$ cat src/rtl/store_buffer.sv
// Word-granular store buffer between EX/MEM glue and the d-cache: FIFO of stores
// with same-address coalescing, youngest-match load forwarding and a valid/ready drain port.
module store_buffer #(
    parameter int DEPTH      = 4,
    parameter int ADDR_WIDTH = 26,
    parameter int DATA_WIDTH = 32
) (
    input  logic                       clk,
    input  logic                       rst,
    input  logic                       i_valid,
    input  logic                       i_mem_action,
    input  logic [ADDR_WIDTH-1:0]      i_addr,
    input  logic [DATA_WIDTH-1:0]      i_data,
    output logic                       o_ready,
    output logic                       o_load_hit,
    output logic [DATA_WIDTH-1:0]      o_load_data,
    output logic                       o_load_miss,
    output logic                       o_drain_valid,
    output logic [ADDR_WIDTH-1:0]      o_drain_addr,
    output logic [DATA_WIDTH-1:0]      o_drain_data,
    input  logic                       i_drain_ready,
    output logic                       o_full,
    output logic                       o_empty,
    output logic [$clog2(DEPTH+1)-1:0] o_count
);

    localparam int PTR_W = $clog2(DEPTH);
    localparam int CNT_W = $clog2(DEPTH+1);

    logic [DEPTH-1:0]      ent_valid;
    logic [ADDR_WIDTH-1:0] ent_addr [DEPTH];
    logic [DATA_WIDTH-1:0] ent_data [DEPTH];
    logic [PTR_W-1:0]      head;
    logic [PTR_W-1:0]      tail;
    logic [CNT_W-1:0]      count;

    logic                  is_load;
    logic                  is_store;
    logic                  fwd_hit;
    logic [DATA_WIDTH-1:0] fwd_data;
    logic                  co_hit;
    logic [PTR_W-1:0]      co_idx;
    logic                  push;
    logic                  coalesce;
    logic                  pop;

    function automatic logic [PTR_W-1:0] slot(input logic [PTR_W-1:0] base, input int offset);
        return base + PTR_W'(offset);
    endfunction

    // Walk from oldest to youngest so the last match seen is the youngest;
    // offset 0 is the head, which may forward but never absorbs a coalesce.
    always_comb begin
        fwd_hit  = 1'b0;
        fwd_data = '0;
        co_hit   = 1'b0;
        co_idx   = '0;
        for (int i = 0; i < DEPTH; i++) begin
            if (ent_valid[slot(head, i)] && ent_addr[slot(head, i)] == i_addr) begin
                fwd_hit  = 1'b1;
                fwd_data = ent_data[slot(head, i)];
                if (i != 0) begin
                    co_hit = 1'b1;
                    co_idx = slot(head, i);
                end
            end
        end
    end

    assign o_full   = (count == CNT_W'(DEPTH));
    assign o_empty  = (count == '0);
    assign o_count  = count;

    assign is_load  = i_valid & ~i_mem_action;
    assign is_store = i_valid &  i_mem_action;
    assign coalesce = is_store & co_hit;
    assign push     = is_store & ~co_hit & ~o_full;
    assign pop      = ~o_empty & i_drain_ready;

    assign o_ready     = is_load | coalesce | push;
    assign o_load_hit  = is_load & fwd_hit;
    assign o_load_miss = is_load & ~fwd_hit;
    assign o_load_data = o_load_hit ? fwd_data : '0;

    // Drain fields read as zero while empty so stale popped entries never leak out.
    assign o_drain_valid = ~o_empty;
    assign o_drain_addr  = o_empty ? '0 : ent_addr[head];
    assign o_drain_data  = o_empty ? '0 : ent_data[head];

    always_ff @(posedge clk or posedge rst) begin
        if (rst) begin
            ent_valid <= '0;
            head      <= '0;
            tail      <= '0;
            count     <= '0;
            for (int i = 0; i < DEPTH; i++) begin
                ent_addr[i] <= '0;
                ent_data[i] <= '0;
            end
        end else begin
            if (pop) begin
                ent_valid[head] <= 1'b0;
                head            <= head + PTR_W'(1);
            end
            if (push) begin
                ent_valid[tail] <= 1'b1;
                ent_addr[tail]  <= i_addr;
                ent_data[tail]  <= i_data;
                tail            <= tail + PTR_W'(1);
            end
            if (coalesce) begin
                ent_data[co_idx] <= i_data;
            end
            case ({push, pop})
                2'b10:   count <= count + CNT_W'(1);
                2'b01:   count <= count - CNT_W'(1);
                default: count <= count;
            endcase
        end
    end

endmodule

$ cat config.mk
export PLATFORM = ihp-sg13g2
export DESIGN_NAME = store_buffer
export DESIGN_NICKNAME = d
export VERILOG_FILES = /design/src/rtl/store_buffer.sv
export SDC_FILE = /design/constraint.sdc
export NUM_CORES = 1
export LEC_CHECK = 0
export ABC_AREA = 1
export BUFFER_PORTS_ARGS = -buffer_cell sg13g2_buf_2
export CAP_MARGIN = 5
export CORE_MARGIN = 20
export CORE_UTILIZATION = 30
export CTS_CLUSTER_SIZE = 6
export DETAILED_ROUTE_END_ITERATION = 8
export GPL_TIMING_DRIVEN = 0
export SYNTH_ARGS = -nofsm -noshare
export SYNTH_HDL_FRONTEND = slang
export SYNTH_SLANG_ARGS = --single-unit
$ cat constraint.sdc
create_clock -name clk -period 7.95 [get_ports clk]
set_input_delay 0 -clock clk [delete_from_list [all_inputs] [get_ports clk]]
set_output_delay 0 -clock clk [all_outputs]
set_load 0.005 [all_outputs]
==> summary by stage, run 1 <==
Outcome
The flow ran to the end, and the final reports show no timing, DRC or antenna violations.

Critical path
In this run the critical register-to-register path is launched from head[1]$_DFFE_PP0P_. The required time of the critical path is 8.09 ns. At the worst endpoint, the arrival time is 4.75 ns. The kind of critical path is register to register. The critical-path maximum fanout is 8. For this run, the slowest stage of the critical path takes 0.34 ns. STA classifies the critical path endpoint as a register.

The setup slack of the most critical reg-to-reg path is 3.34 ns. The total buffers and inverters traversed by the critical path is 14. Among all stages on the critical path, the largest delay is contributed by sg13g2_buf_1.

The family of cells with the greatest summed delay on the critical path is buffers and inverters. Measured in cells, the most critical reg-to-reg path has a length of 27. The most common cell type on the critical path is sg13g2_buf_1. The launching element type of the critical path is a register. The end of the worst register-to-register path is ent_addr[0]$_DFFE_PP0P_.

Clocking
CTS saw 243 sinks. Clock-pin slew was measured on the worst setup and hold paths at 0.02 ns. The clock root buffer is sg13g2_buf_16. The CTS tree is built. In this run the deepest clock path goes through 3 buffers. The H-tree generated during clock tree synthesis spans 3 levels.

Gates resized during post-CTS repair numbered 0. The clock latency at the later pin of the worst-skew pair is 0.29 ns. Clock tree synthesis inserted a total of 50 buffers. Hold repair after CTS inserted 33 buffers.

The post-CTS repair timing setup buffer count is 0.

Placed design
Including well taps, the total number of placed cells is 3736. The congestion estimate from routability-driven global placement came to 0.5780. The HPWL reported at the end of detailed placement is 127.6 mm. Port buffering added 136 buffers.

Route
The first routing iteration left 2792 violations. The post-detailed-routing wire length is 152.8 mm. After detailed routing, the number of vias per cell comes to 6.719. After detailed routing, the number of remaining DRC violations is 0. The routed length per placed instance is 39.92 um. The first detailed-routing pass took 5 iterations. The number of routed nets with antenna violations is 0. The final route contains 25720 vias.

Floorplanning
The placeable core region is 130800 sq um. For this design the top-level I/O count stands at 162. The die is 404.6 um wide. The die footprint is 163700 sq um. The initial standard-cell utilization of the core is 0.3048.

The initialized floorplan defines 95 standard-cell rows. The height of the die is 404.6 um. The number of tap instances is 0.

Synthesis
The warning count from the yosys run is 1. Of the post-synthesis cell area, the dominant cell type holds 0.2985. Of all cell types, the one taking the most synthesized area is sg13g2_dfrbpq_1.

After technology mapping, the gate count stands at 3350. The average footprint of a synthesized cell is 11.90 sq um. sg13g2_nand2_1 is the most common cell in the netlist. By count the netlist is led by sg13g2_nand2_1, sg13g2_nor2_1, sg13g2_nand3_1. Counting flops and latches in the post-synthesis netlist gives 243.

The summed instance area of the synthesized netlist is 39880 sq um. Counting every net in the synthesized netlist gives 3413. The fraction of the yosys area taken by sequential cells is 0.2985. The commonest register cell after synthesis is sg13g2_dfrbpq_1.

Sorting the synthesized cells by area gives the leading types as sg13g2_dfrbpq_1, sg13g2_nand2_1, sg13g2_nand2_2. The count of cell types in the netlist is 33.

Worst hold path
The launch point of the worst hold path is i_drain_ready. The min-delay analysis places its worst path in the category input port to register. The worst hold path depth is 4. The worst hold path terminates at o_count[2]$_DFFE_PP0P_.

Global route
Entering global routing, the biggest net connects 9 pins. The number of antenna violations at the first check in global routing is 0. The global-route wire length before repair is 210.5 mm. Summed over all layers, the global routing overflow is 0. The number of global-route vias before repair was 24400. For this run, the total global-route usage over all layers was measured as 0.1178.

Timing
The final count of pins violating max slew is 0. Setup repair after global routing left no endpoint under its margin. The number of max-fanout violations in the final report was 0. Setup violations remaining at the end of the flow were counted as 0. The worst-margin pin slew is 0.4384 ns. In the finished design, the share of the clock period the worst path needs comes to 0.5794. Timing would allow up to 0.2171 GHz. The number of endpoints with negative hold slack in the final report was 0. After layout, the minimum clock period comes to 4.606 ns.

For the final database, setup skew stands at 0.01330 ns. Summed over all failing endpoints, the final setup total negative slack is 0 ns. The relative max-transition margin is 0.8252.

Layout
The post-route non-filler standard cell count is 3828. Compared with the post-synthesis result, the final layout area differs by 15.55%. After the last flow step, the layout net total stands at 3884. The filler cells instantiated in the layout total 8741. In the final layout, the share of cells above drive strength 1 is 0.1709.

Power
The total power divided by cell area is 218.4 nW/um^2. The worst vdd rail ir drop is 8.972 mV. The analysis attributes to cell leakage a power of 5.559 uW.

Job
The count of max-cap constraint violations is 0.
layout make-up:
class | count | area, sq um | share of cell area
antenna | 1 | 5.443 | 0.0001181
buffer | 239 | 4166 | 0.09040
clock buffer | 58 | 2609 | 0.05662
inverter | 233 | 1308 | 0.02839
multi-input combinational | 2635 | 22500 | 0.4883
sequential | 243 | 11900 | 0.2583
timing repair buffer | 419 | 3587 | 0.07784
layout by cell type (no fill, tap or decap), drive strengths merged:
cell type    count
a21o            49
a21oi          115
a221oi           2
a22oi            5
and2            13
and3             1
antennanp        1
buf            683
dfrbpq         243
dlygate4sd3     33
inv            233
mux2             5
nand2         1324
nand2b          27
nand3          327
nand3b           1
nand4            4
nor2           369
nor2b            8
nor3            10
nor4             4
o21ai          321
or2              1
xnor2           48
xor2             1
tightest hold or removal path, delay by kind of cell:
family / cells / cell delay, ns
and+or+nand+nor: 2 / 0.13
AOI/OAI and AO/OA: 1 / 0.07
buffers and inverters: 1 / 0.12
cell families (layout without fill, tap and decap cells):
kind of cell	after synthesis	count (layout)	synth area share
other	0	1	0
xor gates and xnor gates	49	49	0.01783
and+or+nand+nor	2089	2089	0.4268
muxes	5	5	0.002275
buffers and inverters	472	949	0.1373
DFF	243	243	0.2985
AOI/OAI and AO/OA	492	492	0.1173
how the worst max path moves through the flow:
stage / from / end / slack, ns / cells after the start
final: head[1]$_DFFE_PP0P_ / ent_addr[0]$_DFFE_PP0P_ / 3.34 / 27
after global routing: head[1]$_DFFE_PP0P_ / ent_addr[27]$_DFFE_PP0P_ / 3.11 / 27
after CTS: head[1]$_DFFE_PP0P_ / ent_addr[27]$_DFFE_PP0P_ / 3.40 / 27
after detailed placement: head[1]$_DFFE_PP0P_ / ent_addr[27]$_DFFE_PP0P_ / 3.43 / 27
after global placement: rst / ent_data[23]$_DFF_PP0_ / 1.56 / 2
after floorplan: rst / ent_addr[0]$_DFFE_PP0P_ / 3.63 / 1
per-stage QoR:
step / utilization / setup slack (ns) / hold WS, ns / power [uW] / instance area, sq um
after floorplan: - / 3.634 / 0.09127 / 6219 / 39880
after global placement: 0.3143 / 1.557 / 0.2009 / 7949 / 41110
after detailed placement: 0.3281 / 3.425 / 0.1977 / 8311 / 42930
after CTS: 0.3522 / 3.398 / 0.01658 / 9843 / 46080
after global routing: 0.3522 / 3.111 / 0.04494 / 10520 / 46080
final: 0.3522 / 3.344 / 0.06170 / 10060 / 46080
per-layer routing:
layer	routed length, um	vias to the layer above	GRT usage
Metal2	60540	11860	0.2557
Metal5	3304	-	0.004860
Metal3	67090	1860	0.1904
Metal1	-	11740	-
Metal4	21870	260	0.02873
state kept, by name, indices dropped and copies added (netlist names):
| register | cells |
|---|---|
| ent_valid | 4 |
| head | 2 |
| tail | 2 |
| o_count | 3 |
| ent_addr | 104 |
| ent_data | 128 |
power breakdown:
group          internal, uW  switching (uW)
logic                  2040            3690
clock network          1050             472
registers              2470             337
No activity file was read; power rests on OpenSTA's default activity.
==> inputs of run 2 (changes only) <==
==> constraint.sdc (replaced) <==
create_clock -name clk -period 4.5 [get_ports clk]
set_input_delay 0 -clock clk [delete_from_list [all_inputs] [get_ports clk]]
set_output_delay 0 -clock clk [all_outputs]
set_load 0.005 [all_outputs]
==> summary by stage, run 2 (synthesis results as in run 1) <==
Floorplanning
After floorplanning, the core was divided into 95 placement rows. The initial standard-cell utilization of the core is 0.3048. The number of tap instances is 0. In this run the standard cell core region covers 130800 sq um.

Measured along the y axis, the die boundary spans 404.6 um. The floorplan step set the die width to 404.6 um. The I/O pin count is 162. The die footprint is 163700 sq um.

Critical path
Data arrives at the worst endpoint at 4.32 ns. The launching element type of the critical path is a register. Data on the critical path is required at its endpoint by 4.50 ns. The kind of critical path is register to output pin.

The endpoint type of the worst setup path is an output pin. In this run the worst path has a maximum fanout of 8.

Power
The share of total power dissipated in combinational logic is 0.570. The share of total power dissipated in sequential elements is 0.279. In this run the power density over the cells is 385.3 nW/um^2. The worst vdd rail ir drop is 15.84 mV. The cell-internal power is 9803 uW.

The switching power summed over all nets is 7953 uW. The design draws 17760 uW. The proportion of total power due to net switching is 0.4477.

The leakage dissipation is 5.558 uW. The power share of the clock group is 0.151.

Route
The initial detailed-routing violation count is 2644. The routed length on Metal2 is 61.05 mm. The mean number of vias per cell is 6.738. The wire length on Metal4 is 21.24 mm. The final layout contains routed wiring with a total length of 152.8 mm. The routed length per placed instance is 39.92 um. For this run, design rule violations remaining after detail routing come to 0. The first detailed-routing pass took 5 iterations.

The routed length on Metal3 is 67.28 mm. The detail route stage leaves a number of antenna-violating nets equal to 0. Summing over every cut layer, the via total after detailed routing is 25790.

Timing
The final count of pins violating max slew is 0. Final hold analysis gives a worst-case slack of 0.05969 ns. The clock period minus worst slack is 4.320 ns. The upper clock frequency limit is 0.2315 GHz.

The worst-margin pin slew is 0.4227 ns. Dividing the final minimum period by the clock period gives 0.9601. Setup violations remaining at the end of the flow were counted as 0. The final worst slack is 0.1795 ns.

The number of max-fanout violations in the final report came to 0. Setup repair after global routing left no endpoint under its margin. The number of endpoints with negative hold slack in the final report is 0. The relative max-transition margin is 0.8314.

The setup clock skew after layout is 0.01094 ns.

Placed design
The number of port buffers is 136. Counting tap cells, the placed design contains a total of 3736 instances. The congestion estimate from routability-driven global placement came to 0.5780. The HPWL reported at the end of detailed placement is 127.6 mm. The worst setup slack before clock tree synthesis is -0.02452 ns.

Layout
The top cell types in the final layout, fill and taps aside, are sg13g2_nand2_1, sg13g2_nor2_1, sg13g2_buf_1. The number of flip-flops under the largest register name is 128. The footprint of the multi-input gates is 22500 sq um. The sequential cell area is 11900 sq um.

The largest registers in the layout are ent_data (128), ent_addr (104), ent_valid (4). The post-synthesis to final-layout area growth is 15.59%. The share of cells above drive strength 1 is 0.1732. The most flop-heavy register is ent_data. The most common library cell in the layout ignoring fill and taps is sg13g2_nand2_1. The end-of-flow core utilization is 0.3524. The number of nets at the end of the flow is 3884. The final-layout fill cell count is 8743. Once layout is complete, the cells apart from fillers number 3828.

Global route
The number of global-route vias before repair is 24400. The total routing resource utilization after global routing is 0.1178. The global-route wire length before repair is 210.5 mm. Entering global routing, the biggest net connects 9 pins. The global route total overflow is 0.

The number of antenna violations at the first check in global routing is 0.

Clocking
Counting every sink on the clock net gives 243. The maximum buffer depth of the clock tree is 3. The post-CTS repair timing setup buffer count is 0. The CTS tree is built. The clock input transition at the sequential cells of the worst setup and hold paths is 0.02 ns.

The clock root buffer is sg13g2_buf_16. The total CTS buffers is 50. For the worst-skew pair, the clock arrives at the later sink with an insertion delay of 0.29 ns. In this run the number of H-tree levels came out at 3.

Worst hold path
The worst hold path belongs to the class input port to register.

Outcome
The flow ran to the end, and the final reports show no timing, DRC or antenna violations.

Job
The count of max-cap constraint violations is 0.
## run 2: cell count changes in the layout (fill, tap and decap cells not counted)
cell	before	now
sg13g2_buf_1	347	338
sg13g2_buf_2	167	176
## run 2: worst paths after layout
kind	startpoint	end	slack, ns	cells after the start
setup / recovery	head[1]$_DFFE_PP0P_	o_load_data[29]	0.18	22
hold / removal	i_drain_ready	o_count[2]$_DFFE_PP0P_	0.06	4
setup reg to reg	head[0]$_DFFE_PP0P_	ent_addr[97]$_DFFE_PP0P_	0.28	29
hold reg to reg	ent_data[55]$_DFF_PP0_	ent_data[55]$_DFF_PP0_	0.29	2
max in group asynchronous	rst	ent_data[111]$_DFF_PP0_	3.29	7
min in group asynchronous	rst	o_count[2]$_DFFE_PP0P_	0.30	3
## run 2: routing by layer
| layer | vias to the layer above | GRT usage | share of wire |
|---|---|---|---|
| Metal1 | 11730 | - | - |
| Metal2 | 11990 | 0.2557 | 0.40 |
| Metal3 | 1845 | 0.1904 | 0.44 |
| Metal4 | 225 | 0.02873 | 0.14 |
| Metal5 | - | 0.004860 | 0.021 |
## run 2: repair_timing
item | 4_1_cts | 5_1_grt
cloned | 0 | 0
endpoints found under the setup margin | 9 | 155
hold buffers | 33 | 0
gates resized for setup | 2 | 7
hold endpoints to repair | 129 | 0
## run 2: critical path: stages, from the launching register on
cell,delay [ns]
sg13g2_dfrbpq_1,0.21
sg13g2_buf_16,0.11
sg13g2_buf_8,0.07
sg13g2_buf_1,0.27
sg13g2_buf_8,0.16
sg13g2_buf_1,0.23
sg13g2_buf_4,0.19
sg13g2_buf_1,0.24
sg13g2_buf_2,0.19
sg13g2_buf_2,0.22
sg13g2_nand3_1,0.12
sg13g2_nand2_1,0.13
sg13g2_xnor2_1,0.15
sg13g2_nor4_1,0.19
sg13g2_nand3_1,0.27
sg13g2_nor2_1,0.13
sg13g2_and2_1,0.11
sg13g2_buf_2,0.13
sg13g2_buf_2,0.15
sg13g2_buf_1,0.28
sg13g2_a21oi_1,0.13
sg13g2_nor2_1,0.20
sg13g2_buf_2,0.14
## run 2: final cells by class
class,instances,share of cell area
Multi-Input combinational cell,2635,0.4881
Sequential cell,243,0.2582
Buffer,239,0.09037
Timing Repair Buffer,419,0.07817
Clock buffer,58,0.05660
Inverter,233,0.02838
Antenna cell,1,0.0001181
## run 2: stage by stage
stage	cell area [sq um]	TNS, ns
after floorplan	39880	0
after global placement	41110	-409.18
after detailed placement	42930	-0.03624
after CTS	46080	0
after global routing	46090	0
final	46100	0
## run 2: power groups by stage
| stage | Sequential [uW] | Clock, uW | Combinational (uW) |
|---|---|---|---|
| after floorplan | 4740 | 0 | 6240 |
| after global placement | 5000 | 0 | 9040 |
| final | 4950 | 2690 | 10100 |
| after global routing | 5020 | 2750 | 10800 |
| after detailed placement | 4940 | 0 | 9740 |
| after CTS | 4920 | 2660 | 9800 |
